## src/rtl/disp_trace_multi_if.sv

```systemverilog
// disp_trace_multi_if: framebuffer arbiter write port
interface arbiter_if #(
   parameter int AW = 32,
   parameter int DW = 16
);
   logic          req;
   logic          ack;
   logic          wr;
   logic [AW-1:0] addr;
   logic [DW-1:0] data;
   modport master (output req, addr, data, wr, input ack);
   modport slave  (input req, addr, data, wr, output ack);
endinterface

```

## src/rtl/disp_trace_multi.sv

```systemverilog
// disp_trace_multi: renders enabled sample channels as dot or Bresenham polyline traces into the framebuffer
module disp_trace_multi #(
   parameter int CH   = 4,
   parameter int SW   = 10,
   parameter int SIZE = 64,
   parameter int W    = 320,
   parameter int H    = 240,
   parameter int BASE = 0,
   parameter int SWAP = 'h20000
) (
   input  logic                                clkSYS,
   input  logic                                n_reset,
   input  logic                                start,
   output logic                                done,
   input  logic                                stat,
   input  logic                                mode,
   input  logic [CH-1:0]                       ch_en,
   input  logic [CH*16-1:0]                    colour,
   output logic [(CH > 1 ? $clog2(CH) : 1)-1:0] smpl_ch,
   output logic                                smpl_ready,
   input  logic                                smpl_valid,
   input  logic [SW-1:0]                       smpl,
   arbiter_if.master                           arb
);
   localparam int CHW   = CH > 1 ? $clog2(CH) : 1;
   localparam int XW    = $clog2(W);
   localparam int YW    = $clog2(H);
   localparam int IW    = $clog2(SIZE + 1);
   localparam int PW    = SW + YW + 1;
   localparam int EW    = (XW > YW ? XW : YW) + 3;
   localparam int XSTEP = (W - 1) / (SIZE - 1);

   typedef enum logic [2:0] {IDLE, SEEK, FETCH, PLOT, FIN} state_t;

   state_t                state, state_n;
   logic [CH-1:0]         pend;
   logic                  mode_q, stat_q;
   logic [IW-1:0]         idx;
   logic [XW-1:0]         px, tx, x_n;
   logic [YW-1:0]         py, ty, y_n, dy_abs;
   logic                  sy;
   logic signed [EW-1:0]  dx, dy, err, e2, dx_n, dy_n;
   logic [PW-1:0]         prod;
   logic [CHW-1:0]        sel;
   logic                  req_q;
   logic [31:0]           addr_q, pix, base;
   logic [15:0]           data_q;
   logic                  accept, at_end, step_x, step_y, last;

   assign smpl_ready = state == FETCH;
   assign accept     = smpl_ready && smpl_valid;
   assign prod       = PW'(smpl) * PW'(H);
   assign y_n        = YW'(PW'(H - 1) - (prod >> SW));
   assign x_n        = idx == '0 ? '0 : px + XW'(XSTEP);
   assign dy_abs     = y_n >= py ? y_n - py : py - y_n;
   assign dx_n       = EW'(x_n) - EW'(px);
   assign dy_n       = EW'(0) - EW'(dy_abs);
   assign e2         = err <<< 1;
   assign step_x     = e2 >= dy;
   assign step_y     = e2 <= dx;
   assign at_end     = px == tx && py == ty;
   assign last       = idx == IW'(SIZE);
   assign pix        = 32'(py) * 32'(W) + 32'(px);
   assign base       = stat_q ? 32'(SWAP) : 32'(BASE);
   assign arb.req    = req_q;
   assign arb.addr   = addr_q;
   assign arb.data   = data_q;
   assign arb.wr     = 1'b1;

   // lowest still-pending channel wins
   always_comb begin
      sel = '0;
      for (int i = CH - 1; i >= 0; i--) if (pend[i]) sel = CHW'(i);
   end

   // state register
   always_ff @(posedge clkSYS or negedge n_reset) begin
      if (!n_reset) state <= IDLE;
      else state <= state_n;
   end

   // next-state: line mode sample 0 only seeds the previous point, so it loops back to fetch
   always_comb begin
      state_n = state;
      case (state)
         IDLE:    state_n = start ? SEEK : IDLE;
         SEEK:    state_n = pend == '0 ? FIN : FETCH;
         FETCH:   if (accept) state_n = (!mode_q && idx == '0) ? FETCH : PLOT;
         PLOT:    if (req_q && arb.ack && at_end) state_n = last ? SEEK : FETCH;
         FIN:     state_n = IDLE;
         default: state_n = IDLE;
      endcase
   end

   // datapath: frame latches, sample conversion, Bresenham stepping and the write handshake
   always_ff @(posedge clkSYS or negedge n_reset) begin
      if (!n_reset) begin
         pend    <= '0;
         mode_q  <= 1'b0;
         stat_q  <= 1'b0;
         idx     <= '0;
         px      <= '0;
         py      <= '0;
         tx      <= '0;
         ty      <= '0;
         sy      <= 1'b0;
         dx      <= '0;
         dy      <= '0;
         err     <= '0;
         req_q   <= 1'b0;
         addr_q  <= '0;
         data_q  <= '0;
         smpl_ch <= '0;
         done    <= 1'b0;
      end else begin
         done <= state_n == FIN;
         case (state)
            IDLE: if (start) begin
               pend   <= ch_en;
               mode_q <= mode;
               stat_q <= stat;
            end
            SEEK: if (pend != '0) begin
               smpl_ch   <= sel;
               pend[sel] <= 1'b0;
               idx       <= '0;
            end
            FETCH: if (accept) begin
               idx <= idx + IW'(1);
               tx  <= x_n;
               ty  <= y_n;
               dx  <= dx_n;
               dy  <= dy_n;
               err <= dx_n + dy_n;
               sy  <= y_n >= py;
               if (mode_q || idx == '0) begin
                  px <= x_n;
                  py <= y_n;
               end
            end
            PLOT: if (!req_q) begin
               req_q  <= 1'b1;
               addr_q <= base | pix;
               data_q <= colour[32'(smpl_ch) * 16 +: 16];
            end else if (arb.ack) begin
               req_q <= 1'b0;
               if (!at_end) begin
                  err <= err + (step_x ? dy : '0) + (step_y ? dx : '0);
                  px  <= px + XW'(step_x);
                  py  <= sy ? py + YW'(step_y) : py - YW'(step_y);
               end
            end
            default: ;
         endcase
      end
   end
endmodule

```

## src/flat_wrapper.sv

```systemverilog
// flat-port wrapper written by rule: the top's interface ports become plain ports
module disp_trace_multi_flat 
#(
   parameter int CH   = 4,
   parameter int SW   = 10,
   parameter int SIZE = 64,
   parameter int W    = 320,
   parameter int H    = 240,
   parameter int BASE = 0,
   parameter int SWAP = 'h20000
)
  (clkSYS, n_reset, start, done, stat, mode, ch_en, colour, smpl_ch, smpl_ready, smpl_valid, smpl, arb_req, arb_addr, arb_data, arb_wr, arb_ack);
  arbiter_if arb_i ();
  input  logic clkSYS;
  input  logic n_reset;
  input  logic start;
  output logic done;
  input  logic stat;
  input  logic mode;
  input  logic [CH-1:0] ch_en;
  input  logic [CH*16-1:0] colour;
  output logic [(CH > 1 ? $clog2(CH) : 1)-1:0] smpl_ch;
  output logic smpl_ready;
  input  logic smpl_valid;
  input  logic [SW-1:0] smpl;
  output wire logic [$bits(arb_i.req)-1:0] arb_req;
  output wire logic [$bits(arb_i.addr)-1:0] arb_addr;
  output wire logic [$bits(arb_i.data)-1:0] arb_data;
  output wire logic [$bits(arb_i.wr)-1:0] arb_wr;
  input wire logic [$bits(arb_i.ack)-1:0] arb_ack;
  assign arb_req = arb_i.req;
  assign arb_addr = arb_i.addr;
  assign arb_data = arb_i.data;
  assign arb_wr = arb_i.wr;
  assign arb_i.ack = arb_ack;
  disp_trace_multi #(.CH(CH), .SW(SW), .SIZE(SIZE), .W(W), .H(H), .BASE(BASE), .SWAP(SWAP)) u_core (.clkSYS(clkSYS), .n_reset(n_reset), .start(start), .done(done), .stat(stat), .mode(mode), .ch_en(ch_en), .colour(colour), .smpl_ch(smpl_ch), .smpl_ready(smpl_ready), .smpl_valid(smpl_valid), .smpl(smpl), .arb(arb_i));
endmodule
```

## config.mk

```make
export PLATFORM = asap7
export DESIGN_NAME = disp_trace_multi_flat
export DESIGN_NICKNAME = d
export VERILOG_FILES = /design/src/rtl/disp_trace_multi_if.sv /design/src/rtl/disp_trace_multi.sv /design/src/flat_wrapper.sv
export SDC_FILE = /design/constraint.sdc
export NUM_CORES = 1
export LEC_CHECK = 0
export BUFFER_PORTS_ARGS = -buffer_cell BUFx2_ASAP7_75t_R
export CORE_ASPECT_RATIO = 1.25
export CORE_MARGIN = 1
export CORE_UTILIZATION = 50
export CORNER = BC
export CTS_CLUSTER_DIAMETER = 40
export DETAILED_ROUTE_END_ITERATION = 6
export GPL_TIMING_DRIVEN = 0
export PLACE_DENSITY = 0.71
export SLEW_MARGIN = 20
export SYNTH_ARGS = -nofsm -noshare
export SYNTH_HDL_FRONTEND = slang
export SYNTH_SLANG_ARGS = --single-unit
```

## constraint.sdc

```tcl
# times in ps, capacitances in fF
create_clock -name clkSYS -period 820 [get_ports clkSYS]
set_input_delay 123 -clock clkSYS [delete_from_list [all_inputs] [get_ports clkSYS]]
set_output_delay 123 -clock clkSYS [all_outputs]
set_load 5 [all_outputs]
```

* Word-level counts from Yosys, hierarchy flattened
Cells that the tools add are included.
** Operators by class
- $add $sub $neg :: 14
- Multiply operators :: 2
- Magnitude comparators :: 5
- Eq/ne operators :: 14
- Shift operators :: 1
- Multiplexer cells :: 44
- Bitwise operators :: 4
- Reduce and logical (&&, ||, !) cells :: 23
** Operator list (number)
- 2-to-1 mux 12 bit :: 6
- variable part select 64 x 7 -> 16 bit :: 1
- 2-to-1 mux 8 bit :: 7
- 2-to-1 mux 9 bit :: 6
- adder 12 bit :: 3
- bitwise OR 32 bit :: 1
- case mux 12 bit (2 select lines) :: 1
- adder 17 x 9 -> 18 bit :: 1
- 2-to-1 mux 18 bit :: 1
- case mux 9 bit (2 select lines) :: 1
- case mux 8 bit (2 select lines) :: 1
- subtractor 8 bit :: 2
- multiplier 10 x 4 -> 14 bit, second input constant :: 1
- 2-to-1 mux 7 bit :: 2
- case mux 7 bit (2 select lines) :: 1
- >= comparator 12 bit :: 1
- less-or-equal comparator 12 bit :: 1
- case mux 3 bit (4 select lines) :: 1
- multiplier 8 x 3 -> 11 bit, second input constant :: 1
- 2-to-1 mux 2 bit :: 5
- != test 2 bit, second input constant :: 5
- subtractor 9 x 9 -> 10 bit :: 1
- adder 9 x 1 -> 9 bit :: 1
- adder 9 x 3 -> 9 bit, second input constant :: 1
- 35 further kinds :: 55
** Storage, ports and cells
- Flip-flop bits (word level) :: 139
- Input port bits :: 85
- Output and inout port bits :: 54

* Depth between registers and ports, before layout
Gate-level depths: netlist of the first run.
- Depth after elaboration :: 12
- Depth in mapped cells :: 31
- Mapped depth without buffers :: 30

* Least setup slack after synthesis of the first run
No wires, ideal clock.
- Kind :: input -> register
- From :: input port smpl[3]
- To :: register u_core.err[6]
- Setup time :: 14.9 ps
- Arrival :: 748.4 ps
- Required time :: 805.1 ps
- Path slack :: 56.7 ps
- Cell stages on the path :: 26
- Cell sequence :: FAx1 INVx1 FAx1 XOR2x2 AND2x2 AND3x1 AOI221x1 NAND2x1 FAx1 AND2x2 OA211x2 OR3x1 AO21x1 AO22x1 AO21x2 BUFx6f AND3x1 AO21x1 XNOR2x2 FAx1 INVx1 OA31x2 OA222x2 OA31x2 XNOR2x2 AO221x1
** On the way
- Longest elaborated chain between the ends :: 8
- Elaborated cells between the ends (all ways) :: 10
- Classes of those cells :: 5 x add/sub; 1 x mul; 1 x order compare; 3 x mux
** Ends and longest elaborated chain
- start: declaration :: RTL line flat_wrapper.sv:25 : input logic [SW-1:0] smpl;
- multiplier 10 x 4 -> 14 bit (*) :: RTL line disp_trace_multi.sv:52 : assign prod = PW'(smpl) * PW'(H);
- subtractor 8 bit (*) :: RTL line disp_trace_multi.sv:53 : assign y_n = YW'(PW'(H - 1) - (prod >> SW));
- via u_core.y_n[1] :: RTL line disp_trace_multi.sv:40 : logic [YW-1:0] py, ty, y_n, dy_abs;
- subtractor 8 bit or >= comparator 8 bit (tied branches) :: RTL line disp_trace_multi.sv:55 : assign dy_abs = y_n >= py ? y_n - py : py - y_n;
- 2-to-1 mux 8 bit (*) :: RTL line disp_trace_multi.sv:55
- subtractor 1 x 8 -> 9 bit (*) :: RTL line disp_trace_multi.sv:57 : assign dy_n = EW'(0) - EW'(dy_abs);
- via u_core.dy_n[1] :: RTL line disp_trace_multi.sv:42 : logic signed [EW-1:0] dx, dy, err, e2, dx_n, dy_n;
- adder 12 bit (*) :: RTL line disp_trace_multi.sv:134 : err <= dx_n + dy_n;
- 2-to-1 mux 12 bit (*) :: RTL line disp_trace_multi.sv:128 : FETCH: if (accept) begin
- case mux 12 bit (2 select lines) (*) :: RTL line disp_trace_multi.sv:117 : case (state)
- end signal: assignment :: RTL line disp_trace_multi.sv:134
- end signal: assignment :: RTL line disp_trace_multi.sv:148 : err <= err + (step_x ? dy : '0) + (step_y ? dx : '0);
- end: declaration :: RTL line disp_trace_multi.sv:42
The timed path passes the listed nets; every way through them passes the cells marked *. The select of a mux whose other input is x is not followed.
A chain may end at the register's enable or synchronous reset.

* Worst setup path in the final report of the first run
Same ends and word-level chain as after synthesis.

==> flow_metrics.py, run 1 <==
metrics = {
    "outcome": {
        "status": "finished clean",
    },
    "synthesis": {
        "synth-seq-cells": 118,
        "synth-xor-area-share": 0.09564,
        "ys_types": 50,
        "netlist_instances": 1295,
        "synth_comb_area_leader": "compound AO/OA/AOI/OAI gates",
        "yosys_warnings": 1,
        "synth.yosys.seq_area_share": 0.2690,
        "synth_compound_area_frac": 0.2622,
        "synthFlopType": "DFFASRHQNx1",
        "synth-adder-area-share": 0.07837,
        "synthSimpleGateAreaFrac": 0.2180,
        "syn_area_per_cell_um2": 0.1284,
        "syn_area_um2": 166.3,
        "async_flop_share": 1.000,
    },
    "worst_setup_path": {
        "crit_family": "compound AO/OA/AOI/OAI gates",
        "cp_common_cell": "FAx1",
        "cp.arrival_ps": 841,
        "end_kind": "flip-flop",
        "critPathMaxStageDelay_ps": 78,
        "cp-start-kind": "input pin",
        "worstSetupPathType": "input pin to flip-flop",
        "crit_slowest_cell": "FAx1",
        "cp_max_fo": 10,
        "critPathBufInv": 4,
        "cp.required_ps": 865,
    },
    "clocking": {
        "ctsHoldBuffers": 0,
        "cts_tree": "built",
        "ctsResizeCount": 0,
        "clk_pin_slew_worst_paths_ps": 12,
        "ctsRootBufferMaster": "BUFx4",
        "htree_levels": 4,
        "clock_latency_ps": 64,
        "cts_buffers": 17,
        "clk_path_buf_depth": 2,
        "clkSinkCount": 118,
    },
    "floorplanning": {
        "design.core.area_um2": 329.1,
        "pin_count": 139,
        "rows": 75,
        "dieArea_um2": 410.0,
        "dieHeight_um": 22.39,
        "dieWidth_um": 18.31,
        "start_util": 0.5053,
    },
    "final_layout": {
        "layout_commonest_cell": "BUFx2",
        "syn2layout_area_growth_pct": 15.84,
        "fin_nets": 1700,
        "ff_latch_area_um2": 44.73,
        "final_cell_mix": "196 x BUFx2, 150 x INVx1, 130 x AO21x1",
        "finish.instance_area_um2": 192.7,
        "fillCellCount": 1786,
        "drive_above_1_share": 0.4117,
        "multi_input_area_um2": 108.8,
        "stdcell_count": 1736,
        "diodes": 0,
    },
    "global_routing": {
        "grt_pass1_wl_um": 6251,
        "grt_max_degree": 46,
        "grt_overflow": 0,
        "grt_usage": 0.1184,
        "grt_pass1_vias": 12230,
    },
    "timing": {
        "relSlewSlack": 0.6868,
        "final.setup.worst_slack_ps": 24.36,
        "fin_skew_ps": 4.222,
        "hold_viol": 0,
        "post-route-min-period_ps": 795.6,
        "setup_viol": 0,
        "fmax_mhz": 1257,
        "rsz0062_at_grt": "false",
        "worst_pin_slew_ps": 100.2,
        "period_share": 0.9703,
        "slew_viol_final": 0,
    },
    "placed_design": {
        "globalplace.congestion": 0.6147,
        "dp.cells": 1702,
        "dp_slack_ps": -44.02,
        "place_area_um2": 186.4,
        "io_buffer_count": 123,
        "dpl.hpwl_um": 3215,
    },
    "routing": {
        "drt_iter0_markers": 292,
        "num_vias": 12910,
        "first_pass_iters": 4,
        "avgRoutedWirePerCell_um": 2.310,
        "drt_wl_total_um": 4010,
        "ant_nets": 0,
        "drc_errors": 0,
        "viasPerCell": 7.439,
    },
    "worst_hold_path": {
        "min_path_type": "flip-flop to flip-flop",
    },
    "flow_run": {
        "max_cap_viol_count": 0,
    },
}
==> flip-flops by register name, indices dropped and copies added (netlist names) <==
signal,flops
u_core.sy,1
u_core.py,8
u_core.idx,7
u_core.done,1
u_core.arb.data,16
u_core.dx,10
u_core.pend,4
u_core.mode_q,1
u_core.state,2
u_core.dy,9
u_core.arb.req,1
u_core.px,9
u_core.smpl_ch,2
u_core.arb.addr,18
u_core.err,11
u_core.tx,9
u_core.stat_q,1
u_core.ty,8
==> stage by stage <==
step	hold WS, ps	TNS [ps]	util
after floorplan	38.00	0	-
after global placement	39.27	-183.2	0.5632
after detailed placement	39.44	-222.0	0.5662
after CTS	39.96	0	0.5848
after global routing	41.24	0	0.5853
final	39.65	0	0.5853
==> routing by layer <==
layer	vias up	track usage	wire, µm
M1	4774	-	-
M2	7256	0.2376	1313
M3	748	0.2705	2202
M4	136	0.02052	305
M5	0	0.04330	188
M6	0	0	0
M7	-	0	0
==> kinds of logic (layout without fill, tap and decap cells) <==
logic type / Yosys count / after routing
AOI/OAI and AO/OA: 376 / 376
adders and majority gates: 76 / 76
buffers and inverters: 229 / 389
xor gates and xnor gates: 99 / 99
DFF: 118 / 118
other: 2 / 133
and+or+nand+nor: 395 / 395
==> timing repair <==
| item | 4_1_cts | 5_1_grt |
|---|---|---|
| endpoints found under the setup margin | 0 | 3 |
| hold endpoints to repair | 0 | 0 |
| setup buffers | 0 | 2 |
==> cells in the mapped netlist, drive strengths merged, types with 5 or more instances <==
| cell | count | share of area |
|---|---|---|
| BUF | 79 | 0.037 |
| XNOR2 | 73 | 0.070 |
| DFFASRHQN | 118 | 0.27 |
| AO22 | 9 | 0.0072 |
| AOI22 | 8 | 0.0070 |
| FA | 42 | 0.052 |
| NAND3 | 5 | 0.0048 |
| OA211 | 47 | 0.033 |
| NOR3 | 5 | 0.0048 |
| OA22 | 8 | 0.0070 |
| AO211 | 10 | 0.014 |
| AND4 | 23 | 0.015 |
| OR3 | 44 | 0.023 |
| AND2 | 74 | 0.039 |
| AOI211 | 7 | 0.0074 |
| NOR2 | 48 | 0.025 |
| MAJ | 34 | 0.027 |
| OA31 | 5 | 0.0066 |
| OAI22 | 6 | 0.0053 |
| NAND2 | 64 | 0.034 |
| AO221 | 13 | 0.011 |
| AO31 | 5 | 0.0070 |
| INV | 150 | 0.039 |
| OR2 | 61 | 0.033 |
| AND3 | 50 | 0.027 |
| AO32 | 6 | 0.0042 |
| OR4 | 14 | 0.0086 |
| AOI21 | 31 | 0.022 |
| OA21 | 57 | 0.035 |
| AO21 | 131 | 0.069 |
| XOR2 | 26 | 0.025 |
| OAI21 | 25 | 0.018 |
==> cell type report <==
| class | count | share of cell area |
|---|---|---|
| buffer | 79 | 0.03178 |
| sequential | 118 | 0.2322 |
| tap | 150 | 0.02270 |
| timing repair buffer | 128 | 0.05252 |
| clock inverter | 12 | 0.01097 |
| tie | 133 | 0.03020 |
| multi-input combinational | 946 | 0.5648 |
| inverter | 150 | 0.03405 |
| clock buffer | 20 | 0.02081 |
==> worst paths after layout <==
kind | depth (start not counted) | endpoint | start | slack [ps]
worst max register to register | 30 | u_core.err[9] | u_core.err[0] | 142
max in group asynchronous | 4 | u_core.arb.addr[8] | n_reset | 659
worst min-delay path | 1 | u_core.arb.addr[16] | u_core.arb.addr[16] | 40
worst max-delay path | 27 | u_core.err[6] | smpl[3] | 24
min in group asynchronous | 2 | u_core.dy[7] | n_reset | 69
worst min register to register | 1 | u_core.arb.addr[16] | u_core.arb.addr[16] | 40
Power of run 1 is left out: the tool's default activity adds up to more than one toggle a clock period on the data nets, which glitch-free logic cannot reach.
==> run 2: changes to the inputs <==
Settings changed: CORE_UTILIZATION 50 to 30, CTS_BUF_LIST from default to BUFx8_ASAP7_75t_R, PLACE_DENSITY 0.71 to default.
==> flow_metrics.py, run 2 (synthesis results as in run 1) <==
metrics = {
    "floorplanning": {
        "start_util": 0.3023,
        "dieHeight_um": 28.32,
        "pin_count": 139,
        "dieWidth_um": 23.06,
        "dieArea_um2": 653.1,
        "rows": 97,
        "design.core.area_um2": 550.1,
    },
    "routing": {
        "wl_m4_um": 300,
        "first_pass_iters": 4,
        "wl_m2_um": 1530,
        "ant_nets": 0,
        "drt_wl_total_um": 4171,
        "avgRoutedWirePerCell_um": 2.341,
        "viasPerCell": 7.200,
        "wl_m3_um": 2196,
        "drt_iter0_markers": 301,
        "num_vias": 12830,
        "drc_errors": 0,
    },
    "final_layout": {
        "stdcell_count": 1782,
        "fin_nets": 1702,
        "final_cell_mix": "196 x BUFx2, 153 x INVx1, 130 x AO21x1",
        "layout_commonest_cell": "BUFx2",
        "final_util": 0.3487,
        "largest_reg_flops": 18,
        "syn2layout_area_growth_pct": 15.35,
        "diodes": 0,
        "drive_above_1_share": 0.4106,
    },
    "clocking": {
        "cts_tree": "built",
        "clkSinkCount": 118,
        "clk_path_buf_depth": 2,
        "clock_latency_ps": 53,
        "htree_levels": 4,
        "clk_pin_slew_worst_paths_ps": 13,
        "ctsRootBufferMaster": "BUFx8",
        "ctsResizeCount": 0,
        "cts_buffers": 17,
    },
    "timing": {
        "slew_viol_final": 0,
        "holdWs_ps": 40.07,
        "hold_viol": 0,
        "final.setup.worst_slack_ps": 43.87,
        "setup_viol": 0,
        "post-route-min-period_ps": 776.1,
        "rsz0062_at_grt": "false",
        "relSlewSlack": 0.6980,
        "period_share": 0.9465,
        "fin_skew_ps": 7.460,
        "fmax_mhz": 1288,
        "worst_pin_slew_ps": 96.64,
    },
    "worst_setup_path": {
        "r2r-end": "u_core.err[9]",
        "cp.arrival_ps": 808,
        "worstSetupPathType": "input pin to flip-flop",
        "crit_path_start": "smpl[3]",
        "crit_path_end": "u_core.err[6]",
        "rrSetupSlack_ps": 143,
        "end_kind": "flip-flop",
        "cp.required_ps": 852,
        "timing.rr.start": "u_core.err[0]",
        "ff2ff_path_depth": 30,
        "cp-start-kind": "input pin",
        "cp_max_fo": 10,
    },
    "global_routing": {
        "grt_max_degree": 50,
        "grt_pass1_vias": 11960,
        "m3_usage": 0.1679,
        "busiest_layer": "M3",
        "grt_pass1_wl_um": 6439,
        "grt_use_m4": 0.01421,
        "grt_overflow": 0,
        "grt_use_m2": 0.1670,
        "grt_usage": 0.07684,
    },
    "outcome": {
        "status": "finished clean",
    },
    "placed_design": {
        "dpl.hpwl_um": 3328,
        "dp.cells": 1745,
        "dp_slack_ps": -37.99,
        "globalplace.congestion": 0.5768,
        "io_buffer_count": 123,
    },
    "worst_hold_path": {
        "min_path_type": "flip-flop to flip-flop",
    },
    "flow_run": {
        "max_cap_viol_count": 0,
    },
}
## run 2: cell types whose count changed in the layout (fill, tap and decap cells not counted), sizes merged
cell | before | now
CKINVDC | 4 | 0
INV | 158 | 165
BUF | 227 | 226
## run 2: repair_timing
| item | 4_1_cts | 5_1_grt |
|---|---|---|
| setup endpoints to repair | 0 | 4 |
| setup buffers | 0 | 5 |
| hold buffers | 0 | 0 |
## run 2: worst max-delay path, cell delays in order
cell and delay [ps]:
BUFx2 24, FAx1 36, INVx1 15, FAx1 67, AND5x1 43, AND3x1 24, AOI221x1 16, NAND2x1 35
FAx1 44, AND2x2 28, OA211x2 26, OR3x1 20, AO21x1 19, AO22x1 25, AO21x2 27, BUFx6f 19
NAND2x1 14, AO21x1 18, XNOR2x2 29, FAx1 23, INVx1 9, OA31x2 22, OA222x2 25, OA31x2 21
XNOR2x2 23, AO221x1 19
## run 2: layout make-up
class | instances | area, µm²
Buffer | 79 | 6.124
Clock buffer | 17 | 2.974
Clock inverter | 15 | 1.108
Fill cell | 2670 | 358.3
Inverter | 150 | 6.561
Multi-Input combinational cell | 946 | 108.8
Sequential cell | 118 | 44.73
Tap cell | 194 | 5.657
Tie cell | 133 | 5.817
Timing Repair Buffer | 130 | 10.06
## run 2: worst min-delay path by stage
stage          slack [ps]                  end                 from  cells past startpoint
2_1_floorplan          38         u_core.tx[2]         u_core.tx[2]                      1
6_report               40  u_core.arb.addr[16]  u_core.arb.addr[16]                      1
3_3_place_gp           39         u_core.tx[7]         u_core.tx[7]                      1
5_1_grt                41         u_core.tx[6]         u_core.tx[6]                      1
4_1_cts                40         u_core.tx[3]         u_core.tx[3]                      1
3_5_place_dp           39         u_core.tx[3]         u_core.tx[3]                      1
## run 2: through the flow
step           instance area, µm²  setup TNS (ps)
2_1_floorplan               172.0               0
3_3_place_gp                186.7          -131.0
3_5_place_dp                187.3          -164.3
4_1_cts                     191.4               0
5_1_grt                     191.8               0
6_report                    191.8               0
## run 2: routing by layer
| layer | up-vias | share of wire |
|---|---|---|
| M7 | - | 0 |
| M6 | 0 | 0 |
| M5 | 0 | 0.035 |
| M4 | 109 | 0.072 |
| M3 | 674 | 0.53 |
| M2 | 7270 | 0.37 |
| M1 | 4777 | - |
Power of run 2 is left out for the same reason.
==> run 3: changes to the inputs <==
Settings changed: CELL_PAD_IN_SITES_DETAIL_PLACEMENT from default to 1, CELL_PAD_IN_SITES_GLOBAL_PLACEMENT from default to 1, PLACE_DENSITY_LB_ADDON from default to 0.1.
==> flow_metrics.py, run 3 (synthesis results as in run 1) <==
metrics = {
    "outcome": {
        "status": "finished clean",
    },
    "timing": {
        "hold_viol": 0,
        "tns_ps": 0,
        "relSlewSlack": 0.7175,
        "fmax_mhz": 1267,
        "rsz0062_at_grt": "false",
        "setup_viol": 0,
        "period_share": 0.9627,
        "worst_pin_slew_ps": 90.39,
        "post-route-min-period_ps": 789.4,
        "fin_skew_ps": 7.018,
        "slew_viol_final": 0,
    },
    "final_layout": {
        "largest_reg_flops": 18,
        "final_util": 0.3509,
        "layout_commonest_cell": "BUFx2",
        "final_cell_mix": "196 x BUFx2, 151 x INVx1, 130 x AO21x1",
        "syn2layout_area_growth_pct": 16.06,
        "fillCellCount": 3291,
        "diodes": 0,
        "fin_nets": 1702,
        "drive_above_1_share": 0.4118,
    },
    "worst_setup_path": {
        "cp_max_fo": 10,
        "cp.arrival_ps": 826,
        "rrSetupSlack_ps": 134,
        "end_kind": "flip-flop",
        "cp.required_ps": 857,
        "crit_path_start": "smpl[3]",
        "cp-start-kind": "input pin",
        "ff2ff_path_depth": 30,
        "worstSetupPathType": "input pin to flip-flop",
        "r2r-end": "u_core.err[9]",
        "timing.rr.start": "u_core.err[0]",
        "crit_path_end": "u_core.err[6]",
    },
    "placed_design": {
        "globalplace.congestion": 0.5742,
        "dpl.hpwl_um": 3954,
        "io_buffer_count": 123,
    },
    "floorplanning": {
        "dieArea_um2": 653.1,
        "dieWidth_um": 23.06,
        "design.core.area_um2": 550.1,
        "pin_count": 139,
        "start_util": 0.3023,
        "rows": 97,
        "dieHeight_um": 28.32,
    },
    "routing": {
        "num_vias": 12800,
        "viasPerCell": 7.183,
        "drc_errors": 0,
        "avgRoutedWirePerCell_um": 2.751,
        "drt_wl_total_um": 4903,
        "drt_iter0_markers": 294,
        "ant_nets": 0,
        "first_pass_iters": 3,
    },
    "clocking": {
        "cts_buffers": 17,
        "cts_tree": "built",
        "clock_latency_ps": 55,
        "clk_pin_slew_worst_paths_ps": 12,
        "clkSinkCount": 118,
        "ctsRootBufferMaster": "BUFx8",
        "ctsHoldBuffers": 0,
        "clk_path_buf_depth": 2,
        "htree_levels": 4,
        "ctsResizeCount": 0,
    },
    "global_routing": {
        "grt_pass1_wl_um": 7313,
        "grt_max_degree": 42,
        "grt_overflow": 0,
        "grt_pass1_vias": 12410,
        "grt_usage": 0.09120,
    },
    "flow_run": {
        "max_cap_viol_count": 0,
    },
    "worst_hold_path": {
        "min_path_type": "flip-flop to flip-flop",
        "hold_start": "u_core.tx[2]",
    },
}
-- run 3: changes by cell type in the layout (fill, tap and decap cells not counted), sizes merged --
cell,delta
CKINVDC,+3
INV,-3
-- run 3: cell type report --
type / count / area (µm²) / share of cell area
multi-input cells: 946 / 108.8 / 0.5637
flip-flops and latches: 118 / 44.73 / 0.2317
repair buffers: 130 / 10.29 / 0.05333
inverters: 150 / 6.561 / 0.03399
plain buffers: 79 / 6.124 / 0.03172
tie cells: 133 / 5.817 / 0.03014
well taps: 194 / 5.657 / 0.02931
clock buffers: 17 / 2.974 / 0.01541
clock inverters: 15 / 2.056 / 0.01065
-- run 3: stage by stage --
step	std cells	cell area, µm²	hold slack, ps	setup WS [ps]
after floorplan	1426	172.0	38.00	56.72
after global placement	1743	186.7	39.36	-62.76
after detailed placement	1746	187.6	39.72	-62.16
after CTS	1780	192.9	39.84	0.2739
after global routing	1782	193.0	41.16	0.6438
final	1782	193.0	39.91	30.62
-- run 3: metal layers --
layer / routed length (µm) / part of all wire / vias up / track usage
M6: 0 / 0 / 0 / 0
M7: 0 / 0 / - / 0
M5: 104 / 0.021 / 0 / 0.01920
M4: 170 / 0.035 / 94 / 0.01474
M1: - / - / 4776 / -
M3: 2761 / 0.56 / 400 / 0.2145
M2: 1867 / 0.38 / 7530 / 0.1883
-- run 3: worst min path at each step --
| stage | endpoint | slack, ps | depth (start not counted) |
|---|---|---|---|
| 4_1_cts | u_core.tx[2] | 40 | 1 |
| 2_1_floorplan | u_core.tx[2] | 38 | 1 |
| 3_3_place_gp | u_core.tx[3] | 39 | 1 |
| 5_1_grt | u_core.tx[6] | 41 | 1 |
| 3_5_place_dp | u_core.tx[2] | 40 | 1 |
| 6_report | u_core.tx[2] | 40 | 1 |
-- run 3: critical path, stage by stage --
cell and delay, ps:
BUFx2 25, FAx1 31, INVx1 14, FAx1 52, BUFx3 23, XOR2x2 35, AND2x2 20, AND3x1 20
AOI221x1 16, NAND2x1 36, FAx1 47, AND2x2 29, OA211x2 26, OR3x1 21, AO21x1 20, AO22x1 25
AO21x2 27, BUFx6f 19, NAND2x1 15, AO21x1 18, XNOR2x2 29, FAx1 24, INVx1 9, OA31x2 22
OA222x2 25, OA31x2 22, XNOR2x2 23, AO221x1 19
-- run 3: repair_timing --
| action | in CTS | in global routing |
|---|---|---|
| setup buffers | 2 | 2 |
| pin swaps | 1 | 2 |
| setup endpoints to repair | 3 | 5 |
Power of run 3 is left out for the same reason.
